$ cat src/rtl/cpu_exec_ctrl_if.sv
// Bus bundle between the execution controller and its environment.
// The environment offers instructions and runs the ALU.
// The controller issues ALU work and reports status.
interface cpu_exec_ctrl_if;
    logic        instr_valid;
    logic [15:0] instr;
    logic        instr_ready;
    logic        alu_start;
    logic [2:0]  alu_opcode;
    logic [15:0] alu_a;
    logic [15:0] alu_b;
    logic [15:0] alu_result;
    logic        alu_done;
    logic [1:0]  rd_addr;
    logic [15:0] rd_data;
    logic        busy;
    logic        retired;
    logic        illegal;
    logic        timeout;

    modport master (
        output instr_valid, instr, alu_result, alu_done, rd_addr,
        input  instr_ready, alu_start, alu_opcode, alu_a, alu_b,
               rd_data, busy, retired, illegal, timeout
    );

    modport slave (
        input  instr_valid, instr, alu_result, alu_done, rd_addr,
        output instr_ready, alu_start, alu_opcode, alu_a, alu_b,
               rd_data, busy, retired, illegal, timeout
    );
endinterface

$ cat src/rtl/cpu_exec_ctrl.sv
// Execution controller for a tiny four-register CPU.
// ALU ops go out through a start/done handshake with a watchdog.
// LOADI completes immediately, and illegal opcodes are flagged.
module cpu_exec_ctrl #(
    parameter int TIMEOUT = 64
) (
    input logic           clk,
    input logic           reset,
    cpu_exec_ctrl_if.slave bus
);
    localparam int CW = (TIMEOUT > 1) ? $clog2(TIMEOUT) : 1;
    localparam logic [CW-1:0] CNT_LAST = CW'(TIMEOUT - 1);

    typedef enum logic [1:0] {S_IDLE, S_ISSUE, S_WAIT} state_t;

    state_t state;
    state_t next_state;

    logic signed [15:0] regs [4];
    logic [2:0]         op_q;
    logic [1:0]         rd_q;
    logic [15:0]        a_q;
    logic [15:0]        b_q;
    logic [CW-1:0]      cnt;
    logic               retired_q;
    logic               illegal_q;
    logic               timeout_q;

    logic        accept;
    logic        active;
    logic        expired;
    logic [2:0]  op;
    logic [1:0]  rd;
    logic [1:0]  rs1;
    logic [1:0]  rs2;
    logic [10:0] imm;

    assign op  = bus.instr[15:13];
    assign rd  = bus.instr[12:11];
    assign rs1 = bus.instr[10:9];
    assign rs2 = bus.instr[8:7];
    assign imm = bus.instr[10:0];

    assign accept  = bus.instr_valid && (state == S_IDLE);
    assign active  = (state != S_IDLE);
    assign expired = (cnt == CNT_LAST);

    assign bus.instr_ready = (state == S_IDLE);
    assign bus.busy        = active;
    assign bus.alu_start   = (state == S_ISSUE);
    assign bus.alu_opcode  = active ? op_q : 3'd0;
    assign bus.alu_a       = active ? a_q  : 16'd0;
    assign bus.alu_b       = active ? b_q  : 16'd0;
    assign bus.rd_data     = regs[bus.rd_addr];
    assign bus.retired     = retired_q;
    assign bus.illegal     = illegal_q;
    assign bus.timeout     = timeout_q;

    // State register; reset abandons any in-flight ALU operation.
    always_ff @(posedge clk) begin
        if (!reset) state <= S_IDLE;
        else        state <= next_state;
    end

    // Next-state logic: only ALU opcodes leave IDLE; done beats expiry in WAIT.
    always_comb begin
        next_state = state;
        case (state)
            S_IDLE:  if (accept && !op[2]) next_state = S_ISSUE;
            S_ISSUE: next_state = S_WAIT;
            S_WAIT:  if (bus.alu_done || expired) next_state = S_IDLE;
            default: next_state = S_IDLE;
        endcase
    end

    // Datapath: operand capture, register writeback, watchdog count and status pulses.
    always_ff @(posedge clk) begin
        if (!reset) begin
            for (int i = 0; i < 4; i++) regs[i] <= '0;
            op_q      <= '0;
            rd_q      <= '0;
            a_q       <= '0;
            b_q       <= '0;
            cnt       <= '0;
            retired_q <= 1'b0;
            illegal_q <= 1'b0;
            timeout_q <= 1'b0;
        end else begin
            retired_q <= 1'b0;
            illegal_q <= 1'b0;
            timeout_q <= 1'b0;
            case (state)
                S_IDLE: begin
                    if (accept) begin
                        op_q <= op;
                        rd_q <= rd;
                        a_q  <= regs[rs1];
                        b_q  <= regs[rs2];
                        if (op == 3'b100) begin
                            regs[rd]  <= {{5{imm[10]}}, imm};
                            retired_q <= 1'b1;
                        end else if (op[2]) begin
                            illegal_q <= 1'b1;
                        end
                    end
                end
                S_ISSUE: cnt <= '0;
                S_WAIT: begin
                    if (bus.alu_done) begin
                        regs[rd_q] <= bus.alu_result;
                        retired_q  <= 1'b1;
                    end else if (expired) begin
                        timeout_q <= 1'b1;
                    end else begin
                        cnt <= cnt + 1'b1;
                    end
                end
                default: ;
            endcase
        end
    end
endmodule

$ cat src/flat_wrapper.sv
// flat-port wrapper written by rule: the top's interface ports become plain ports
module cpu_exec_ctrl_flat 
#(
    parameter int TIMEOUT = 64
)
  (clk, reset, bus_instr_valid, bus_instr, bus_alu_result, bus_alu_done, bus_rd_addr, bus_instr_ready, bus_alu_start, bus_alu_opcode, bus_alu_a, bus_alu_b, bus_rd_data, bus_busy, bus_retired, bus_illegal, bus_timeout);
  cpu_exec_ctrl_if bus_i ();
  input logic clk;
  input logic reset;
  input wire logic [$bits(bus_i.instr_valid)-1:0] bus_instr_valid;
  input wire logic [$bits(bus_i.instr)-1:0] bus_instr;
  input wire logic [$bits(bus_i.alu_result)-1:0] bus_alu_result;
  input wire logic [$bits(bus_i.alu_done)-1:0] bus_alu_done;
  input wire logic [$bits(bus_i.rd_addr)-1:0] bus_rd_addr;
  output wire logic [$bits(bus_i.instr_ready)-1:0] bus_instr_ready;
  output wire logic [$bits(bus_i.alu_start)-1:0] bus_alu_start;
  output wire logic [$bits(bus_i.alu_opcode)-1:0] bus_alu_opcode;
  output wire logic [$bits(bus_i.alu_a)-1:0] bus_alu_a;
  output wire logic [$bits(bus_i.alu_b)-1:0] bus_alu_b;
  output wire logic [$bits(bus_i.rd_data)-1:0] bus_rd_data;
  output wire logic [$bits(bus_i.busy)-1:0] bus_busy;
  output wire logic [$bits(bus_i.retired)-1:0] bus_retired;
  output wire logic [$bits(bus_i.illegal)-1:0] bus_illegal;
  output wire logic [$bits(bus_i.timeout)-1:0] bus_timeout;
  assign bus_i.instr_valid = bus_instr_valid;
  assign bus_i.instr = bus_instr;
  assign bus_i.alu_result = bus_alu_result;
  assign bus_i.alu_done = bus_alu_done;
  assign bus_i.rd_addr = bus_rd_addr;
  assign bus_instr_ready = bus_i.instr_ready;
  assign bus_alu_start = bus_i.alu_start;
  assign bus_alu_opcode = bus_i.alu_opcode;
  assign bus_alu_a = bus_i.alu_a;
  assign bus_alu_b = bus_i.alu_b;
  assign bus_rd_data = bus_i.rd_data;
  assign bus_busy = bus_i.busy;
  assign bus_retired = bus_i.retired;
  assign bus_illegal = bus_i.illegal;
  assign bus_timeout = bus_i.timeout;
  cpu_exec_ctrl #(.TIMEOUT(TIMEOUT)) u_core (.clk(clk), .reset(reset), .bus(bus_i));
endmodule
$ cat config.mk
export PLATFORM = asap7
export DESIGN_NAME = cpu_exec_ctrl_flat
export DESIGN_NICKNAME = d
export VERILOG_FILES = /design/src/rtl/cpu_exec_ctrl_if.sv /design/src/rtl/cpu_exec_ctrl.sv /design/src/flat_wrapper.sv
export SDC_FILE = /design/constraint.sdc
export NUM_CORES = 1
export LEC_CHECK = 0
export ABC_AREA = 1
export BUFFER_PORTS_ARGS = -buffer_cell BUFx2_ASAP7_75t_R
export CORE_ASPECT_RATIO = 0.5
export CORE_MARGIN = 1.5
export CORE_UTILIZATION = 30
export CORNER = TC
export DETAILED_ROUTE_END_ITERATION = 6
export GPL_ROUTABILITY_DRIVEN = 0
export PLACE_DENSITY_LB_ADDON = 0.25
export SLEW_MARGIN = 20
export SYNTH_ARGS = -nofsm -noshare
export SYNTH_HDL_FRONTEND = slang
export SYNTH_SLANG_ARGS = --single-unit
$ cat constraint.sdc
# times in ps, capacitances in fF
create_clock -name clk -period 980 [get_ports clk]
set_clock_uncertainty 20 [all_clocks]
set_input_delay 196 -clock clk [delete_from_list [all_inputs] [get_ports clk]]
set_output_delay 196 -clock clk [all_outputs]
set_load 5 [all_outputs]
==> reports/metrics.yaml, run 1 <==
hp-class: "flop to flop"
h-tree-depth: 3
synth-seq-area-share_pct: 30.9
worstSetupStartpointType: "input port"
path_cells: "BUFx2, INVx1, AO21x1, AO21x1, NAND2x1, BUFx2"
cts_root_buffer: "BUFx8"
cts_tree: "built"
yosysTopAreaCell: "DFFHQNx1"
syn_area_um2: 106
p_sw_uw: 89.0
start_util_pct: 30.8
intPower_uw: 226
fin_ws_ps: 257
fmax_ghz: 1.38
totalWireLength_mm: 2.68
worst_slew_pin_slew_ps: 260
path_max_fanout: 33
grt_max_degree: 50
boundaryPins: 95
finalCritPeriodShare_pct: 73.7
seqPwrFrac_pct: 45.6
synth_compound_area_share_pct: 33.5
endpoint_kind: "primary output"
ant_nets: 0
cts_resized: 0
cts_sinks: 112
timing.final.max_slew_violations: 0
layout-drive-gt1-share_pct: 25.9
status: "completed"
syn2layout_area_growth_pct: 8.22
grt.total_usage_pct: 6.69
synthAdderAreaFrac_pct: 0
setup_viol: 0
clk_pin_slew_ps: 20
synth_comb_area_leader: "compound AO/OA/AOI/OAI gates"
holdBufCountCts: 0
netlist_instances: 861
syn-mean-instance-area_um2: 0.123
drtIter0Drc: 201
pwr-share-comb_pct: 18.5
die_area_um2: 481
cts_made_buffers: 9
grt_pass1_vias: 6959
worst_ir_drop_vdd_v: 0.00127
synth.distinct_cells: 26
core_area_um2: 344
dp_slack_ps: 271
clk_path_buf_depth: 2
die_w_um: 29.5
ys_top_cells_by_area: "DFFHQNx1 31%, NAND3x1 11%, OAI21x1 9.6%, AO21x1 8.7%, NAND2x1 7.3%"
fin_setup_tns_ps: 0
clk_latency_ps: 58
synth.top_cell.area_share_pct: 30.9
crit_slowest_cell: "INVx1"
worst_ep_required_time_ps: 764
overflow: 0
cp.arrival_ps: 507
synth_xor_area_share_pct: 0.152
finalNetCount: 938
final_cells: 1026
synth.most_common_cell: "DFFHQNx1"
ys_warn_count: 1
period_needed_ps: 723
switching_share_pct: 28.3
drc: 0
ys.flop_type: "DFFHQNx1"
cts_setup_buffers: 0
grt_pass1_wl_mm: 3.99
io_buffers: 94
powerDensity_nw_per_um2: 2750
dr.pass1.iters: 3
finalHoldViolations: 0
via_per_inst: 7.40
wire_per_inst_um: 2.61
power_frac_clock_pct: 35.9
rows: 48
diodes: 0
place_hpwl_mm: 1.96
rsz0062_at_grt: "no"
num_vias: 7590
drv_cap: 0
slowest_delay_ps: 119
die_h_um: 16.3
path_class: "input port to primary output"
async_reset_ff_share_pct: 0
leakagePower_uw: 0.0982
synth-seq-cells: 112
synthSimpleGateAreaFrac_pct: 26.6
synth_nets: 899
placed_cells: 1010
ys_top_cells_by_count: "112 x DFFHQNx1, 105 x AO21x1, 88 x NAND2x1, 87 x OAI21x1, 84 x INVx1"
slew_headroom_pct: 18.9
==> stage by stage <==
stage	hold slack [ps]	area, um^2	total power, uW	utilization, %
global placement	36.1	111	207	32.3
CTS	37.2	114	317	33.3
floorplan	33.3	106	198	-
detailed placement	37.0	111	208	32.3
finish	36.8	114	315	33.3
global route	38.6	114	323	33.3
==> final timing paths <==
| check | startpoint | to | slack [ps] | depth (start not counted) |
|---|---|---|---|---|
| hold reg to reg | u_core.regs[2][15] | u_core.regs[2][15] | 37 | 1 |
| setup / recovery | bus_rd_addr[0] | bus_rd_data[4] | 257 | 6 |
| hold / removal | u_core.regs[2][15] | u_core.regs[2][15] | 37 | 1 |
| setup reg to reg | u_core.state[1] | u_core.regs[1][6] | 388 | 7 |
==> critical path: cells and delay by family <==
kind,cells,cell delay [ps]
AO/OA/AOI/OAI,2,75
AND/OR/NAND/NOR,1,12
buffers and inverters,3,204
==> logic make-up (layout without fill, tap and decap cells) <==
| logic type | Yosys count | after routing |
|---|---|---|
| buffers and inverters | 157 | 201 |
| XOR/XNOR | 1 | 1 |
| flip-flops | 112 | 112 |
| AND/OR/NAND/NOR | 253 | 253 |
| AO/OA/AOI/OAI | 338 | 338 |
==> flip-flops by register name, summed over array words and instances (netlist names) <==
register,count
u_core.regs,64
u_core.a_q,16
u_core.b_q,16
u_core.cnt,6
u_core.op_q,3
u_core.rd_q,2
u_core.state,2
u_core.bus.illegal,1
u_core.bus.retired,1
u_core.bus.timeout,1
==> cell type report <==
type	count	area (um^2)
fill	1671	229
multi-input combinational	592	63.7
sequential	112	32.7
timing repair buffer	99	7.29
inverter	86	3.83
tap	121	3.53
clock buffer	13	2.96
clock inverter	3	0.467
==> power by group through the flow <==
stage	logic [uW]	clock network, uW	registers [uW]
2_1_floorplan	49.6	0	149
3_3_place_gp	58.1	0	149
3_5_place_dp	58.4	0	149
4_1_cts	58.5	115	144
5_1_grt	60.8	119	144
6_report	58.2	113	144
==> routing by layer <==
layer  vias to the layer above  wire length [um]  track usage (%)  part of all wire, %
M1                        2967                 -                -                    -
M2                        4183              1210             16.7                   45
M3                         335              1210             12.4                   45
M4                         105               147             1.55                  5.5
M5                           0               110             1.89                  4.1
M6                           0                 0                0                    0
M7                           -                 0                0                    0
==> layout by cell type (no fill, tap or decap), types with 3 or more instances in the layout <==
cell | Yosys | layout
OA211x2 | 35 | 35
NOR2x1 | 75 | 75
BUFx3 | 9 | 5
NOR2x2 | 3 | 3
DFFHQNx1 | 112 | 112
AND2x2 | 4 | 4
OAI21x1 | 87 | 87
BUFx2 | 58 | 95
INVx2 | 2 | 5
INVx1 | 84 | 81
NOR3x1 | 4 | 4
BUFx8 | 0 | 9
OA21x2 | 69 | 69
AOI21x1 | 39 | 39
NAND2x1 | 88 | 88
NAND3x1 | 71 | 71
AO21x1 | 105 | 105
BUFx24 | 0 | 3
No activity file was read; power rests on OpenSTA's default activity.
==> run 2, diff against run 1 <==
==> constraint.sdc (replaced) <==
# times in ps, capacitances in fF
create_clock -name clk -period 660 [get_ports clk]
set_clock_uncertainty 20 [all_clocks]
set_input_delay 132 -clock clk [delete_from_list [all_inputs] [get_ports clk]]
set_output_delay 132 -clock clk [all_outputs]
set_load 5 [all_outputs]
==> run 2 against run 1 <==
  * Worst setup slack got worse by 110 ps
  * Cell area decreased by 0.62%
  * Final cell count increased by 0.39%
  * First-iteration DRC count decreased by 39%
  * Sequential share of layout area increased by 0.18 points
  * Non-clock buffer count increased by 4
  * Utilization decreased by 0.21 points
  * Sequential power increased by 48%
  * Combinational power increased by 49%
  * Critical path type unchanged
  * Largest power group unchanged
==> reports/metrics.yaml, run 2 (synthesized netlist as in run 1, its figures left out) <==
status: "completed"
worst_ir_drop_vdd_v: 0.00152  # +20%
drv_cap: 0  # unchanged
cts_root_buffer: "BUFx8"
utilization_pct: 33.1  # -0.21 points
drc: 0  # unchanged
multi_input_area_um2: 63.7  # unchanged
slowest_delay_ps: 56  # -63 ps
timing.final.max_slew_violations: 0  # unchanged
endpoint_kind: "primary output"
die_area_um2: 481  # unchanged
postPlaceCellArea_um2: 111  # +0.37%
wl_m3_mm: 1.15  # -4.6%
finalNetCount: 942  # +0.43%
setup_viol: 0  # unchanged
wl_m4_um: 161  # +9.5%
diodes: 0  # unchanged
overflow: 0  # unchanged
fillers: 1658  # -0.78%
cts_resized: 0  # unchanged
largest_reg_flops: 64  # unchanged
cts_made_buffers: 9  # unchanged
ant_nets: 0  # unchanged
clk_pin_slew_ps: 21  # about the same
rows: 48  # unchanged
top_regs: "u_core.regs: 64 flops, u_core.a_q: 16 flops, u_core.b_q: 16 flops"
whs_ps: 37.5  # +0.747 ps
h-tree-depth: 3  # unchanged
syn2layout_area_growth_pct: 7.54
place_hpwl_mm: 1.95  # -0.49%
path_max_fanout: 33  # unchanged
die_w_um: 29.5  # unchanged
final_cell_mix: "112 x DFFHQNx1, 105 x AO21x1, 95 x BUFx2"
layout_commonest_cell: "DFFHQNx1"
rsz0062_at_grt: "no"
cts_tree: "built"
core_area_um2: 344  # unchanged
clk_path_buf_depth: 2  # unchanged
wl_m2_mm: 1.22  # +0.91%
via_per_inst: 7.46  # +0.88%
hp-class: "flop to flop"
grt.total_usage_pct: 6.63  # -0.056 points
fmax_ghz: 1.95
crit_slowest_cell: "BUFx2"
finalCritPeriodShare_pct: 77.8
io_buffers: 94  # unchanged
worst_slew_pin_slew_ps: 224  # -35.8 ps
totalWireLength_mm: 2.65  # -1.0%
wire_per_inst_um: 2.57  # -1.4%
grt_pass1_wl_mm: 3.96  # -0.58%
powerDensity_nw_per_um2: 3790  # +38%
fin_ws_ps: 147  # -111 ps
drtIter0Drc: 122  # -39%
layout-drive-gt1-share_pct: 26.2  # +0.33 points
boundaryPins: 95  # unchanged
worstSetupStartpointType: "input port"
dr.pass1.iters: 4  # +1
finalHoldViolations: 0  # unchanged
slew_headroom_pct: 30.1  # +11 points
dp_slack_ps: 156  # -116 ps
path_cells: "BUFx2, INVx1, BUFx3, AO21x1, AO21x1, NAND2x1, BUFx2"
period_needed_ps: 513
holdBufCountCts: 0  # unchanged
num_vias: 7687  # +1.3%
start_util_pct: 30.8  # unchanged
grt_pass1_vias: 6842  # -1.7%
finalInstanceArea_um2: 114  # -0.62%
die_h_um: 16.3  # unchanged
clk_latency_ps: 59  # about the same
cp.arrival_ps: 361  # -145 ps
path_class: "input port to primary output"
leakagePower_uw: 0.0972  # -1.0%
cts_setup_buffers: 0  # unchanged
grt_max_degree: 50  # unchanged
worst_ep_required_time_ps: 508  # -256 ps
cts_sinks: 112  # unchanged
fin_setup_tns_ps: 0  # unchanged
ff_latch_area_um2: 32.7  # unchanged
largest_register: "u_core.regs"
## run 2: worst paths after layout
kind | from | endpoint | slack (ps) | depth (start not counted)
setup / recovery | bus_rd_addr[0] | bus_rd_data[3] | 147 | 7
hold / removal | u_core.regs[1][11] | u_core.regs[1][11] | 38 | 1
setup reg to reg | u_core.state[1] | u_core.regs[0][8] | 216 | 8
hold reg to reg | u_core.regs[1][11] | u_core.regs[1][11] | 38 | 1
## run 2: metrics by stage
stage,cells,total power [uW]
floorplan,861,294
global placement,1014,308
detailed placement,1014,308
CTS,1030,434
global route,1030,443
finish,1030,431
## run 2: routing by layer
metal	vias up	part of all wire (%)	global-route usage, %
M7	-	0	0
M6	0	0	0
M5	0	4.3	1.97
M4	105	6.1	1.60
M3	374	43	12.0
M2	4233	46	16.8
M1	2975	-	-
## run 2: final cells by class
class                   count  share of cell area [%]
clock buffers              10                    1.45
clock inverters             6                   0.577
inverters                  86                    3.37
multi-input cells         592                    56.0
flip-flops and latches    112                    28.7
well taps                 121                    3.10
repair buffers            103                    6.77
## run 2: worst max-delay path: cells and delay by family
family	cells	cell delay, ps
buffers and inverters	4	149
AOI/OAI and AO/OA	2	53
and+or+nand+nor	1	13
## run 2: report_power, final
group | internal, uW | total [uW] | switching, uW
combinational | 31.3 | 86.6 | 55.3
clock | 54.4 | 131 | 76.9
sequential | 208 | 213 | 4.68
==> run 3, diff against run 2 <==
==> constraint.sdc (replaced) <==
# times in ps, capacitances in fF
create_clock -name clk -period 480 [get_ports clk]
set_clock_uncertainty 20 [all_clocks]
set_input_delay 96 -clock clk [delete_from_list [all_inputs] [get_ports clk]]
set_output_delay 96 -clock clk [all_outputs]
set_load 5 [all_outputs]
==> run 3 against run 2 <==
  * Register-to-register slack lost 120 ps
  * Clock-buffer cell count rose by 2
  * Critical path depth decreased by 2
  * Cell area grew 1.8%
  * Sequential power grew 38%
  * Highest routed layer unchanged
  * Die area did not move
==> reports/metrics.yaml, run 3 (synthesized netlist as in run 1, its figures left out) <==
status: "completed"
wl_m4_um: 167  # +3.7%
grt_max_degree: 50  # unchanged
r2r_slack_ps: 98  # -118 ps
wl_m2_mm: 1.20  # -1.7%
rsz0062_at_grt: "no"
start_util_pct: 30.8  # unchanged
grt.total_usage_pct: 6.62  # -0.0094 points
cts_root_buffer: "BUFx8"
finalNetCount: 950  # +0.85%
r2r-end: "u_core.regs[2][7]"
hold_end: "u_core.bus.illegal"
period_needed_ps: 424
clk_path_buf_depth: 2  # unchanged
finalHoldViolations: 0  # unchanged
fmax_ghz: 2.36
largest_register: "u_core.regs"
whs_path_depth: 2  # +1
layout_commonest_cell: "DFFHQNx1"
clk_pin_slew_ps: 21  # about the same
io_buffers: 94  # unchanged
clk_latency_ps: 59  # about the same
drv_cap: 0  # unchanged
powerDensity_nw_per_um2: 5470  # +44%
slew_headroom_pct: 34.4  # +4.4 points
largest_reg_flops: 64  # unchanged
boundaryPins: 95  # unchanged
setup_viol: 0  # unchanged
cts_made_buffers: 9  # unchanged
diodes: 0  # unchanged
hp-class: "input port to flop"
final_cell_mix: "112 x DFFHQNx1, 105 x AO21x1, 94 x BUFx2"
hold_start: "bus_instr[15]"
timing.final.max_slew_violations: 0  # unchanged
cp.arrival_ps: 308  # -54 ps
place_hpwl_mm: 1.99  # +2.5%
core_area_um2: 344  # unchanged
worstSetupStartpointType: "flop"
worst_ep_required_time_ps: 364  # -144 ps
rows: 48  # unchanged
wire_per_inst_um: 2.55  # -0.73%
wl_m3_mm: 1.16  # +0.87%
top_layer: "M5"
path_class: "flop to primary output"
grt_pass1_wl_mm: 3.95  # -0.43%
worst_slew_pin_slew_ps: 210  # -14.0 ps
fillers: 1658  # unchanged
finalInstanceArea_um2: 116  # +1.8%
path_max_fanout: 10  # -70%
holdBufCountCts: 0  # unchanged
cts_setup_buffers: 0  # unchanged
die_area_um2: 481  # unchanged
num_vias: 7748  # +0.79%
h-tree-depth: 3  # unchanged
layout-drive-gt1-share_pct: 26.8  # +0.64 points
cts_resized: 0  # unchanged
worst_ir_drop_vdd_v: 0.00221  # +46%
grt_pass1_vias: 6954  # +1.6%
totalWireLength_mm: 2.65  # about the same
overflow: 0  # unchanged
postPlaceCellArea_um2: 112  # +0.84%
fin_setup_tns_ps: 0  # unchanged
endpoint_kind: "primary output"
die_h_um: 16.3  # unchanged
dr.pass1.iters: 6  # +2
syn2layout_area_growth_pct: 9.47
ant_nets: 0  # unchanged
top_regs: "u_core.regs: 64 flops, u_core.a_q: 16 flops, u_core.b_q: 16 flops"
cts_tree: "built"
cts_sinks: 112  # unchanged
via_per_inst: 7.46  # about the same
leakagePower_uw: 0.100  # +2.9%
r2r-start: "u_core.state[0]"
drtIter0Drc: 138  # +13%
drc: 0  # unchanged
r2r_cells: 7  # -1
die_w_um: 29.5  # unchanged
finalCritPeriodShare_pct: 88.3
[run 3: critical path: stages, from the launching register on]
cell      delay (ps)
DFFHQNx1          83
NAND2x2           37
INVx2             34
BUFx3             42
NOR2x1            18
BUFx2             31
[run 3: power by group]
part,switching [uW],internal (uW),total (uW)
Combinational,76.2,43.9,120
Sequential,6.68,287,293
Clock,104,115,219
[run 3: worst max-delay path by stage]
stage | start | endpoint | slack, ps | cells after the start
finish | u_core.state[1] | bus_alu_b[3] | 56 | 5
CTS | u_core.state[1] | bus_alu_b[3] | 52 | 5
global route | u_core.state[1] | bus_alu_b[3] | 41 | 5
detailed placement | bus_rd_addr[1] | bus_rd_data[10] | 67 | 6
global placement | bus_rd_addr[1] | bus_rd_data[8] | 69 | 6
floorplan | bus_rd_addr[1] | bus_rd_data[10] | 110 | 6
[run 3: area by class of cell]
| class | instances | area, um^2 | share of cell area, % |
|---|---|---|---|
| Clock buffer | 12 | 2.57 | 2.22 |
| Timing Repair Buffer | 111 | 8.63 | 7.46 |
| Sequential cell | 112 | 32.7 | 28.2 |
| Multi-Input combinational cell | 592 | 63.7 | 55.0 |
| Clock inverter | 4 | 0.846 | 0.731 |
| Inverter | 86 | 3.83 | 3.31 |
| Tap cell | 121 | 3.53 | 3.05 |
[run 3: stage by stage]
| step | total power [uW] | utilization [%] | hold WS [ps] | instances | worst slack [ps] |
|---|---|---|---|---|---|
| 2_1_floorplan | 405 | - | 33.3 | 861 | 110 |
| 3_3_place_gp | 425 | 32.7 | 37.8 | 1022 | 69.0 |
| 3_5_place_dp | 425 | 32.7 | 38.1 | 1022 | 66.7 |
| 4_1_cts | 637 | 33.7 | 34.4 | 1038 | 52.3 |
| 5_1_grt | 649 | 33.7 | 33.9 | 1038 | 41.0 |
| 6_report | 633 | 33.7 | 37.7 | 1038 | 56.1 |
[run 3: layer usage]
metal  track usage, %  vias up
M5               2.06        0
M1                  -     2991
M3               11.9      399
M6                  0        0
M2               16.8     4242
M4               1.49      116
M7                  0        -
